File: config.mk
export PLATFORM = ihp-sg13g2
export DESIGN_NAME = door_plant
export DESIGN_NICKNAME = d
export VERILOG_FILES = /design/src/rtl/door_plant.sv
export SDC_FILE = /design/constraint.sdc
export NUM_CORES = 1
export LEC_CHECK = 0
export BUFFER_PORTS_ARGS = -buffer_cell sg13g2_buf_4
export CAP_MARGIN = 25
export CORE_AREA = 20 20 83 86
export CTS_CLUSTER_DIAMETER = 60
export DETAILED_ROUTE_END_ITERATION = 7
export DIE_AREA = 0 0 103 106
export PLACE_DENSITY = 0.38
export REMOVE_ABC_BUFFERS = 1
export SYNTH_ARGS = -nofsm -noshare
export SYNTH_HDL_FRONTEND = slang
export SYNTH_SLANG_ARGS = --single-unit
File: constraint.sdc
create_clock -name clk -period 0.9 [get_ports clk]
set_input_delay 0.18 -clock clk [delete_from_list [all_inputs] [get_ports clk]]
set_output_delay 0.18 -clock clk [all_outputs]
set_load 0.02 [all_outputs]
File: src/rtl/door_plant.sv
// door_plant: behavioural garage-door plant for closed-loop Opener benches.
// Turns the motor commands u/d into a saturating door position, the
// c/o limit switches and a registered obstruction sensor s.
// Optional build macro DOOR_PLANT_INERTIA_EN adds a one-cycle motor
// spin-up whenever motion starts from IDLE or reverses direction.
// u and d are level commands sampled on every rising edge; there is no
// handshake: the plant responds to whatever is present at each edge.
// The FSM state is exported on mstate for monitoring.
module door_plant #(
    parameter int TRAVEL    = 16,
    parameter int POS_W     = 5,
    parameter int START_POS = 8
) (
    input  logic             clk,
    input  logic             r_n,
    input  logic             u,
    input  logic             d,
    input  logic             obs_req,
    output logic             c,
    output logic             o,
    output logic             s,
    output logic [POS_W-1:0] pos,
    output logic             moving,
    output logic             fault,
    output logic [1:0]       mstate
);

    typedef enum logic [1:0] {
        IDLE     = 2'd0,
        RISING   = 2'd1,
        LOWERING = 2'd2,
        FAULT    = 2'd3
    } state_t;

    localparam logic [POS_W-1:0] TOP   = POS_W'(TRAVEL);
    localparam logic [POS_W-1:0] START = POS_W'(START_POS);

    state_t           state_q, state_d;
    logic [POS_W-1:0] pos_q, pos_d;
    logic             moving_q, moving_d;
    logic             s_q;
    logic             run_up, run_dn;

`ifdef DOOR_PLANT_INERTIA_EN
    // Set once the motor has spent its spin-up edge in the current direction.
    logic spun_q, spun_d;

    // Motion is allowed only after a spin-up edge in the same direction.
    always_comb begin
        run_up = (state_q == RISING)   && spun_q;
        run_dn = (state_q == LOWERING) && spun_q;
        spun_d = (state_d == RISING) || (state_d == LOWERING);
    end

    // Spin-up flag register; cleared on reset, IDLE and FAULT.
    always_ff @(posedge clk or negedge r_n) begin
        if (!r_n) spun_q <= 1'b0;
        else      spun_q <= spun_d;
    end
`else
    // Without inertia the door moves on the same edge the command is seen.
    always_comb begin
        run_up = 1'b1;
        run_dn = 1'b1;
    end
`endif

    // Next-state and position update; FAULT is absorbing until reset.
    always_comb begin
        state_d  = state_q;
        pos_d    = pos_q;
        moving_d = 1'b0;
        if (state_q != FAULT) begin
            if (u && d) begin
                state_d = FAULT;
            end else if (u) begin
                state_d = RISING;
                if (run_up && (pos_q < TOP)) begin
                    pos_d    = pos_q + POS_W'(1);
                    moving_d = 1'b1;
                end
            end else if (d) begin
                // An obstruction only blocks downward travel.
                state_d = LOWERING;
                if (run_dn && !s_q && (pos_q != '0)) begin
                    pos_d    = pos_q - POS_W'(1);
                    moving_d = 1'b1;
                end
            end else begin
                state_d = IDLE;
            end
        end
    end

    // State, position and motion registers with asynchronous reset.
    always_ff @(posedge clk or negedge r_n) begin
        if (!r_n) begin
            state_q  <= IDLE;
            pos_q    <= START;
            moving_q <= 1'b0;
        end else begin
            state_q  <= state_d;
            pos_q    <= pos_d;
            moving_q <= moving_d;
        end
    end

    // Obstruction sensor: obs_req delayed by one flop, independent of state.
    always_ff @(posedge clk or negedge r_n) begin
        if (!r_n) s_q <= 1'b0;
        else      s_q <= obs_req;
    end

    // Limit switches are pure decodes of the position register.
    always_comb begin
        c      = (pos_q == '0);
        o      = (pos_q == TOP);
        s      = s_q;
        pos    = pos_q;
        moving = moving_q;
        fault  = (state_q == FAULT);
        mstate = state_q;
    end

endmodule

==> results by group, run 1 <==
Route
  • WL/cell: 21.8 um
  • Drt initial violations: 39
  • Routed Antenna Nets: 0
  • WL final: 1990 um
  • DR DRC count: 0
  • Avg Vias per Cell: 5.22
  • DRT Pass-1 Iters: 4
  • Via Count: 475

Timing
  • Fin worst setup slack: -0.101 ns
  • Fmax: 999 MHz
  • Rel. slew slack: 94.2%
  • Worst-Margin Slew: 0.147 ns
  • Max-slew violation count: 0
  • Final min period: 1.00 ns
  • Final setup TNS: -0.239 ns
  • Max-fanout violation count: 0
  • Worst Skew: 0.00277 ns
  • Final Hold Fails: 0
  • RSZ-0062 raised after global routing: yes
  • Final worst path period share: 111%
  • Final setup viols: 7

Cells and area
  • Nets: 97
  • Number of antenna diodes: 0
  • Finished Layout Cells: 91
  • Design area: 0.00132 sq mm
  • Share of cells above drive strength 1: 39.6%
  • Final Core Density: 35.0%
  • Area growth, synth to finish: 67.5%

Synthesis
  • Ranking of synthesized cells by area: dfrbpq_1 56%, xor2_1 5.5%, inv_1 4.1%
  • Synth Flop Type: dfrbpq_1
  • Synthesis-stage register bit count: 9
  • Most frequent cells after synthesis: 9 x dfrbpq_1, 6 x inv_1, 3 x nor2_1, 3 x xor2_1
  • Syn Area/Cell: 17.5 sq um
  • Total number of yosys warnings: 1
  • Count leader, synth: dfrbpq_1
  • Cells after Synth: 45
  • Synth unique cells: 19
  • Area leader, netlist: dfrbpq_1
  • Share of the synthesized area in the top cell type: 56.0%
  • Seq/Total Area, Yosys: 56.0%
  • Mapped Area: 787 sq um

Setup path
  • Kind of start point of the critical path: flop
  • CP max stage delay: 0.22 ns
  • CP delay by family, top: simple AND/OR/NAND/NOR gates
  • CP cell instances: nor4_2 > buf_2 > and2_1 > buf_8
  • Critical path endpoint category: output pin
  • CP max stage cell: dfrbpq_2
  • Worst EP required: 0.72 ns
  • Critical path fanouts, max: 5
  • Setup CP Type: reg -> out
  • Crit path DAT: 0.82 ns
  • Worst path bufs/invs: 2

Clocking
  • # H-tree levels: 1
  • # hold bufs at CTS: 0
  • Clock Sinks: 9
  • Clock Path Buffers: 2
  • Clock root cell: buf_2
  • Clock slew at reported path FFs: 0.06 ns
  • Clock tree from TritonCTS: built
  • Cts bufs inserted: 3
  • Worst skew pair latency: 0.16 ns

Pwr
  • Cell area power density: 1120 mW/mm^2
  • Tot Pwr: 1.48 mW
  • Worst VDD drop: 5.47 mV
  • Leak: 162 nW

Global routing
  • First-pass GRT wire length: 3110 um
  • Total GRT Usage: 2.65%
  • Initial antenna violation count: 0
  • Overflow after GRT: 0
  • Pin count of the biggest net entering global routing: 7
  • Number of global-route vias before repair: 469

Floorplan
  • Well tap count: 0
  • Initial Util: 20.9%
  • Die area: 0.0109 sq mm
  • Die Width: 103 um
  • FP Rows: 16
  • Core Box Area: 0.00377 sq mm
  • I/O pins: 17
  • Die height: 106 um

Placed design
  • Placed Cells: 83
  • Placed Instance Area: 0.00118 sq mm
  • Hpwl dp: 1630 um
  • GPL Wtd Cong: 0.474
  • Port Buffer Count: 16

Job
  • MaxCap Viol Count: 0

Run status
  • Failing checks: setup timing
  • Status: finished with violations

Min path
  • Hold Path Class: in -> reg
==> cell type report <==
| cell class | count | area (sq um) |
|---|---|---|
| Clock buffer | 3 | 27.2 |
| Clock inverter | 1 | 5.44 |
| Fill cell | 251 | 2450 |
| Inverter | 6 | 36.3 |
| Multi-Input combinational cell | 29 | 332 |
| Sequential cell | 9 | 448 |
| Timing Repair Buffer | 43 | 470 |
==> cells by family after synthesis <==
group,synth area share (%)
and+or+nand+nor,21.0
DFF,56.0
buffers and inverters,5.07
AOI/OAI and AO/OA,8.75
xor gates and xnor gates,9.22
==> report_power, final <==
group | switching, mW | total (mW) | internal [mW]
logic | 0.277 | 0.581 | 0.304
clock network | 0.0912 | 0.161 | 0.0697
registers | 0.0676 | 0.741 | 0.674
total | 0.435 | 1.48 | 1.05
==> registers in the layout, indices dropped and copies added, names as in the netlist <==
name    cells
pos         5
mstate      2
s           1
moving      1
==> path summary, 6_finish.rpt <==
path | from | end | slack, ns | cells past startpoint
setup / recovery | pos[1] | o | -0.10 | 4
hold / removal | obs_req | s | 0.11 | 1
setup reg to reg | pos[1] | pos[3] | -0.02 | 6
hold reg to reg | pos[4] | pos[4] | 0.40 | 3
max in group asynchronous | r_n | mstate[0] | 0.50 | 2
min in group asynchronous | r_n | pos[1] | 0.22 | 1
==> per-stage QoR <==
stage          hold WS (ns)  setup slack, ns
4_1_cts               0.101           -0.111
3_5_place_dp          0.273          -0.0664
6_report              0.105           -0.101
2_1_floorplan         0.212          -0.0646
3_3_place_gp          0.273          -0.0495
5_1_grt              0.0870           -0.150
==> metal layers <==
layer | wire length, um | part of all wire (%) | global-route usage, % | vias up
Metal1 | - | - | - | 253
Metal2 | 1170 | 59 | 7.26 | 213
Metal3 | 803 | 40 | 3.85 | 9
Metal4 | 16 | 0.81 | 0 | 0
Metal5 | 0 | 0 | 0 | -
==> repair_timing <==
item,in CTS,in global routing
pin swaps,8,3
setup buffers,3,2
cloned,0,0
resized for setup,13,2
endpoints found under the setup margin,9,9
==> placed cells by master, fill, tap and decap left out <==
| cell | n |
|---|---|
| nor4_2 | 1 |
| inv_2 | 2 |
| nand3_1 | 2 |
| nor2_2 | 2 |
| buf_1 | 22 |
| buf_4 | 14 |
| and2_1 | 1 |
| and2_2 | 1 |
| or2_1 | 2 |
| xor2_1 | 3 |
| nand2b_1 | 1 |
| nor3_2 | 1 |
| buf_2 | 7 |
| a221oi_1 | 2 |
| nand4_1 | 2 |
| a21oi_2 | 1 |
| nand2_1 | 1 |
| inv_1 | 5 |
| dfrbpq_2 | 4 |
| a22oi_1 | 2 |
| dfrbpq_1 | 5 |
| nor2_1 | 3 |
| o21ai_1 | 1 |
| xnor2_1 | 2 |
| nor3_1 | 1 |
| buf_8 | 3 |
Note: power is estimated with default switching activity, not from simulation.
==> inputs of run 2 (changes only) <==
--- a/config.mk
+++ b/config.mk
@@ -7,11 +7,13 @@
 export LEC_CHECK = 0
 export BUFFER_PORTS_ARGS = -buffer_cell sg13g2_buf_4
 export CAP_MARGIN = 25
+export CELL_PAD_IN_SITES_DETAIL_PLACEMENT = 2
+export CELL_PAD_IN_SITES_GLOBAL_PLACEMENT = 2
 export CORE_AREA = 20 20 83 86
 export CTS_CLUSTER_DIAMETER = 60
 export DETAILED_ROUTE_END_ITERATION = 7
 export DIE_AREA = 0 0 103 106
-export PLACE_DENSITY = 0.38
+export PLACE_DENSITY = 0.55
 export REMOVE_ABC_BUFFERS = 1
 export SYNTH_ARGS = -nofsm -noshare
 export SYNTH_HDL_FRONTEND = slang
==> run 2 against run 1 <==
The flow still finishes with violations (setup timing). Clock skew increased by 0.0033 ns. Critical path depth stayed put. Via count down 2.7%. Sequential cell count unchanged. Combinational power grew 3%. Final cell count rose by 4.4%. Largest cell class unchanged. Highest routed layer unchanged.
==> results by group, run 2 (synthesized netlist as in run 1, its figures left out) <==
Run status
  • Status: finished with violations
  • Failing checks: setup timing

Route
  • Via Count: 462 (-2.7%)
  • Metal3 wire length: 959 um (+19%)
  • Metal4 routed WL: 17 um (+6.3%)
  • DR DRC count: 0 (unchanged)
  • Routed Metal2 length: 1320 um (+13%)
  • Avg Vias per Cell: 4.86 (-6.8%)
  • WL/cell: 24.2 um (+11%)
  • WL final: 2300 um (+16%)
  • Drt initial violations: 32 (-18%)
  • DRT Pass-1 Iters: 4 (unchanged)
  • Routed Antenna Nets: 0 (unchanged)

Placed design
  • Hpwl dp: 1890 um (+16%)
  • GPL Wtd Cong: 0.474 (about the same)
  • Placed Cells: 85 (+2.4%)
  • Port Buffer Count: 16 (unchanged)

Setup path
  • CP delay by family, top: simple AND/OR/NAND/NOR gates
  • Reg-to-Reg End: pos[3]
  • R2r worst-path depth: 7 (+1)
  • Setup CP Type: reg -> out
  • Setup crit start: pos[1]
  • Worst reg2reg path startpoint: pos[3]
  • CP max stage delay: 0.22 ns (about the same)
  • Critical path endpoint category: output pin
  • Crit path DAT: 0.84 ns (+0.02 ns)
  • Critical path fanouts, max: 5 (unchanged)
  • CP max stage cell: dfrbpq_2
  • CP cell instances: nor4_2 > buf_1 > and2_1 > buf_8
  • R2r setup slk: -0.11 ns (-0.09 ns)
  • Kind of start point of the critical path: flop
  • Worst EP required: 0.72 ns (about the same)
  • Worst path bufs/invs: 2 (unchanged)

Pwr
  • Worst VDD drop: 5.90 mV (+7.8%)
  • Cell area power density: 1120 mW/mm^2 (about the same)
  • Leak: 157 nW (-3.5%)

Job
  • MaxCap Viol Count: 0 (unchanged)

Clocking
  • Clock root cell: buf_2
  • Clock tree from TritonCTS: built
  • Clock slew at reported path FFs: 0.06 ns (about the same)
  • Clock Path Buffers: 2 (unchanged)
  • # H-tree levels: 1 (unchanged)
  • Worst skew pair latency: 0.17 ns (about the same)
  • Clock Sinks: 9 (unchanged)
  • # hold bufs at CTS: 0 (unchanged)
  • Cts bufs inserted: 3 (unchanged)

Timing
  • RSZ-0062 raised after global routing: yes
  • Final setup TNS: -0.699 ns (-0.460 ns)
  • Final Hold Fails: 0 (unchanged)
  • Final min period: 1.02 ns (+0.0153 ns)
  • Final worst path period share: 113% (+1.7 points)
  • Max-slew violation count: 0 (unchanged)
  • Fmax: 984 MHz (-1.5%)
  • Fin worst setup slack: -0.116 ns (-0.0153 ns)
  • Final setup viols: 8 (+1)
  • Max-fanout violation count: 0 (unchanged)
  • Worst-Margin Slew: 0.154 ns (+0.00718 ns)
  • Worst Skew: 0.00604 ns (+0.00327 ns)
  • Rel. slew slack: 93.9% (-0.29 points)

Cells and area
  • Largest register FFs: 5 (unchanged)
  • Number of antenna diodes: 0 (unchanged)
  • Area growth, synth to finish: 69.6%
  • Most frequent cells in the layout: 28 x buf_1, 14 x buf_4, 6 x inv_1, 6 x buf_2, 5 x dfrbpq_2
  • Most common cell after layout, fill and taps aside: buf_1
  • Finished Layout Cells: 95 (+4.4%)
  • Nets: 101 (+4.1%)
  • Share of cells above drive strength 1: 35.8% (-3.8 points)

Global routing
  • Overflow after GRT: 0 (unchanged)
  • Total GRT Usage: 3.02% (+0.38 points)
  • Number of global-route vias before repair: 538 (+15%)
  • Pin count of the biggest net entering global routing: 7 (unchanged)
  • First-pass GRT wire length: 3480 um (+12%)
  • Initial antenna violation count: 0 (unchanged)

Floorplan
  • Well tap count: 0 (unchanged)
  • Initial Util: 20.9% (unchanged)
  • FP Rows: 16 (unchanged)
  • Die Width: 103 um (unchanged)
  • I/O pins: 17 (unchanged)
  • Die height: 106 um (unchanged)
  • Die area: 0.0109 sq mm (unchanged)
  • Core Box Area: 0.00377 sq mm (unchanged)

Min path
  • Worst Hold Path Cells: 1 (unchanged)
  • Hold Startpoint: obs_req
  • Worst Hold End: s
  • Hold Path Class: in -> reg
run 2: what timing repair did:
| item | in CTS | in global routing |
|---|---|---|
| setup endpoints to repair | 8 | 8 |
| setup buffers | 3 | 3 |
| gates resized for setup | 9 | 4 |
| hold endpoints to repair | 0 | 0 |
| pin swaps | 4 | 3 |
run 2: worst max-delay path by stage:
| stage | endpoint | slack (ns) | depth (start not counted) |
|---|---|---|---|
| detailed placement | pos[1] | -0.13 | 5 |
| global placement | pos[1] | -0.06 | 6 |
| finish | o | -0.12 | 4 |
| floorplan | pos[1] | -0.06 | 5 |
| global route | o | -0.18 | 4 |
| CTS | o | -0.11 | 4 |
run 2: cell type report:
cell class                 instances  area (sq um)
multi-input combinational         29           337
fill                             272          2440
inverter                           6          34.5
clock buffer                       3          27.2
sequential                         9           450
timing repair buffer              47           481
clock inverter                     1          5.44
run 2: report_power, final:
group	switching, mW	internal (mW)
Clock	0.0975	0.0698
Sequential	0.0612	0.674
Combinational	0.288	0.310
Total	0.447	1.05
run 2: routing by layer:
layer | vias to the layer above | part of all wire [%] | global-route usage, %
Metal1 | 259 | - | -
Metal2 | 199 | 57 | 7.72
Metal3 | 4 | 42 | 4.81
Metal4 | 0 | 0.74 | 0
Metal5 | - | 0 | 0
run 2: through the flow:
stage / worst slack [ns] / instance area, sq um / power [mW] / hold slack (ns) / utilization [%]
final: -0.116 / 1340 / 1.50 / 0.0921 / 35.4
after global routing: -0.176 / 1340 / 1.58 / 0.0808 / 35.4
after CTS: -0.111 / 1300 / 1.48 / 0.0928 / 34.4
after detailed placement: -0.131 / 1200 / 1.25 / 0.273 / 31.7
after global placement: -0.0601 / 1200 / 1.25 / 0.272 / 31.7
after floorplan: -0.0646 / 780 / 0.928 / 0.212 / -
==> inputs of run 3 (changes only) <==
--- a/config.mk
+++ b/config.mk
@@ -7,7 +7,7 @@
 export LEC_CHECK = 0
 export BUFFER_PORTS_ARGS = -buffer_cell sg13g2_buf_4
 export CAP_MARGIN = 25
-export CELL_PAD_IN_SITES_DETAIL_PLACEMENT = 2
+export CELL_PAD_IN_SITES_DETAIL_PLACEMENT = 0
 export CELL_PAD_IN_SITES_GLOBAL_PLACEMENT = 2
 export CORE_AREA = 20 20 83 86
 export CTS_CLUSTER_DIAMETER = 60
==> run 3 against run 2 <==
The run still ends with setup timing unresolved. Final cell count is 1.1% higher. Maximum frequency is 2.5% higher. First-iteration DRC count is 25% lower. Sequential cell count stayed put. Total power is 1.1% lower. Clock power is 4% lower. Sequential share of layout area is 0.36 points lower. Sequential power is 1% lower. Worst hold slack better by 0.0053 ns. Largest power group unchanged.
==> results by group, run 3 (synthesized netlist as in run 1, its figures left out) <==
Route
  • Metal3 wire length: 861 um (-10%)
  • WL final: 2020 um (-12%)
  • Drt initial violations: 24 (-25%)
  • Routed Metal2 length: 1080 um (-18%)
  • Routed Antenna Nets: 0 (unchanged)
  • WL/cell: 21.1 um (-13%)
  • Avg Vias per Cell: 4.97 (+2.2%)
  • DRT Pass-1 Iters: 2 (-2)
  • Via Count: 477 (+3.2%)
  • Metal4 routed WL: 78 um (+360%)
  • DR DRC count: 0 (unchanged)

Timing
  • Worst Skew: 0.00444 ns (-0.00161 ns)
  • Final setup TNS: -0.553 ns (+0.146 ns)
  • RSZ-0062 raised after global routing: yes
  • Max-slew violation count: 0 (unchanged)
  • Fin worst setup slack: -0.0914 ns (+0.0249 ns)
  • Fmax: 1010 MHz (+2.5%)
  • Max-fanout violation count: 0 (unchanged)
  • Worst-Margin Slew: 0.171 ns (+0.0170 ns)
  • Final worst path period share: 110% (-2.8 points)
  • Final min period: 0.991 ns (-0.0249 ns)
  • Final setup viols: 8 (unchanged)
  • Rel. slew slack: 93.2% (-0.68 points)
  • Final Hold Fails: 0 (unchanged)

Setup path
  • Critical path endpoint category: output pin
  • Worst EP required: 0.72 ns (about the same)
  • Setup CP Type: reg -> out
  • R2r setup slk: -0.08 ns (+0.03 ns)
  • Crit path DAT: 0.81 ns (-0.03 ns)
  • Worst reg2reg path startpoint: pos[0]
  • Crit path to: o
  • R2r worst-path depth: 7 (unchanged)
  • Reg-to-Reg End: pos[2]
  • Setup crit start: pos[3]
  • Critical path fanouts, max: 2 (-3)
  • Kind of start point of the critical path: flop

Global routing
  • Pin count of the biggest net entering global routing: 7 (unchanged)
  • Initial antenna violation count: 0 (unchanged)
  • Overflow after GRT: 0 (unchanged)
  • Total GRT Usage: 2.65% (-0.38 points)
  • Number of global-route vias before repair: 532 (-1.1%)
  • First-pass GRT wire length: 3070 um (-12%)

Cells and area
  • Most frequent cells in the layout: 28 x buf_1, 14 x buf_4, 7 x buf_2
  • Nets: 102 (+0.99%)
  • Most common cell after layout, fill and taps aside: buf_1
  • Fillers: 260 (-4.4%)
  • Largest register FFs: 5 (unchanged)
  • Design area: 0.00134 sq mm (+0.68%)
  • Final Core Density: 35.6% (+0.24 points)
  • Share of cells above drive strength 1: 36.5% (+0.67 points)
  • Finished Layout Cells: 96 (+1.1%)
  • Area growth, synth to finish: 70.7%
  • Number of antenna diodes: 0 (unchanged)

Floorplan
  • Well tap count: 0 (unchanged)
  • FP Rows: 16 (unchanged)
  • Die height: 106 um (unchanged)
  • Die Width: 103 um (unchanged)
  • Die area: 0.0109 sq mm (unchanged)
  • Core Box Area: 0.00377 sq mm (unchanged)
  • I/O pins: 17 (unchanged)
  • Initial Util: 20.9% (unchanged)

Min path
  • Hold Path Class: in -> reg
  • Hold Startpoint: obs_req

Clocking
  • # hold bufs at CTS: 0 (unchanged)
  • Clock slew at reported path FFs: 0.06 ns (about the same)
  • Clock Sinks: 9 (unchanged)
  • Cts bufs inserted: 3 (unchanged)
  • Worst skew pair latency: 0.16 ns (about the same)
  • Clock root cell: buf_2
  • Clock tree from TritonCTS: built
  • # H-tree levels: 1 (unchanged)
  • Clock Path Buffers: 2 (unchanged)

Run status
  • Status: finished with violations
  • Failing checks: setup timing

Placed design
  • Port Buffer Count: 16 (unchanged)
  • Placed Instance Area: 0.00120 sq mm (unchanged)
  • Placed Cells: 85 (unchanged)
  • GPL Wtd Cong: 0.474 (unchanged)
  • Hpwl dp: 1600 um (-15%)

Pwr
  • Clk pwr share: 10.8% (-0.4 points)
  • P_sw: 0.430 mW (-3.8%)
  • Sw frac: 29.0% (-0.82 points)
  • Cell area power density: 1100 mW/mm^2 (-1.8%)
  • Worst VDD drop: 10.9 mV (+84%)
  • Leak: 158 nW (+1.1%)
  • Comb pwr share: 40.2% (+0.3 points)
  • P_int: 1.05 mW (about the same)
  • Sequential fraction of design power: 49.0% (about the same)

Job
  • MaxCap Viol Count: 0 (unchanged)
==> run 3: cell types whose count changed in the layout (fill, tap and decap cells not counted), sizes merged <==
| cell | before | now |
|---|---|---|
| buf | 50 | 51 |
==> run 3: final cells by class <==
cell class | count | area (sq um) | share of cell area (%)
timing repair buffer | 48 | 490 | 36.4
sequential | 9 | 448 | 33.3
inverter | 6 | 36.3 | 2.70
clock buffer | 3 | 27.2 | 2.02
multi-input combinational | 29 | 337 | 25.1
clock inverter | 1 | 5.44 | 0.405
==> run 3: metal layers <==
layer / up-vias / share of wire [%] / track usage (%)
Metal4: 0 / 3.9 / 0
Metal3: 11 / 43 / 4.21
Metal1: 261 / - / -
Metal5: - / 0 / 0
Metal2: 205 / 54 / 6.76
==> run 3: per-stage QoR <==
step                worst slack [ns]  hold slack (ns)  total power, mW
floorplan                    -0.0646            0.212            0.928
finish                       -0.0914           0.0974             1.48
detailed placement           -0.0466            0.272             1.24
global route                  -0.187           0.0752             1.58
CTS                          -0.0932           0.0903             1.49
global placement             -0.0601            0.272             1.25
==> run 3: worst min path at each step <==
stage / endpoint / slack (ns) / cells after the start
3_5_place_dp: s / 0.27 / 1
4_1_cts: s / 0.09 / 1
5_1_grt: s / 0.08 / 1
6_report: s / 0.1 / 1
3_3_place_gp: s / 0.27 / 1
2_1_floorplan: s / 0.21 / 0
==> run 3: timing repair <==
item | CTS | global route
setup endpoints to repair | 7 | 8
cloned | 0 | 0
pin swaps | 4 | 4
hold endpoints to repair | 0 | 0
setup buffers | 7 | 0
gates resized for setup | 9 | 5
==> run 3: critical path: stages, from the launching register on <==
cell	delay [ns]
dfrbpq_2	0.20
inv_2	0.03
nor4_2	0.14
buf_1	0.10
and2_1	0.10
buf_8	0.08
==> run 3: power groups by stage <==
| stage | clock [mW] | sequential (mW) | combinational [mW] |
|---|---|---|---|
| after floorplan | 0 | 0.776 | 0.151 |
| after global placement | 0 | 0.718 | 0.531 |
| after detailed placement | 0 | 0.721 | 0.521 |
| after CTS | 0.169 | 0.723 | 0.595 |
| after global routing | 0.187 | 0.737 | 0.653 |
| final | 0.161 | 0.727 | 0.596 |
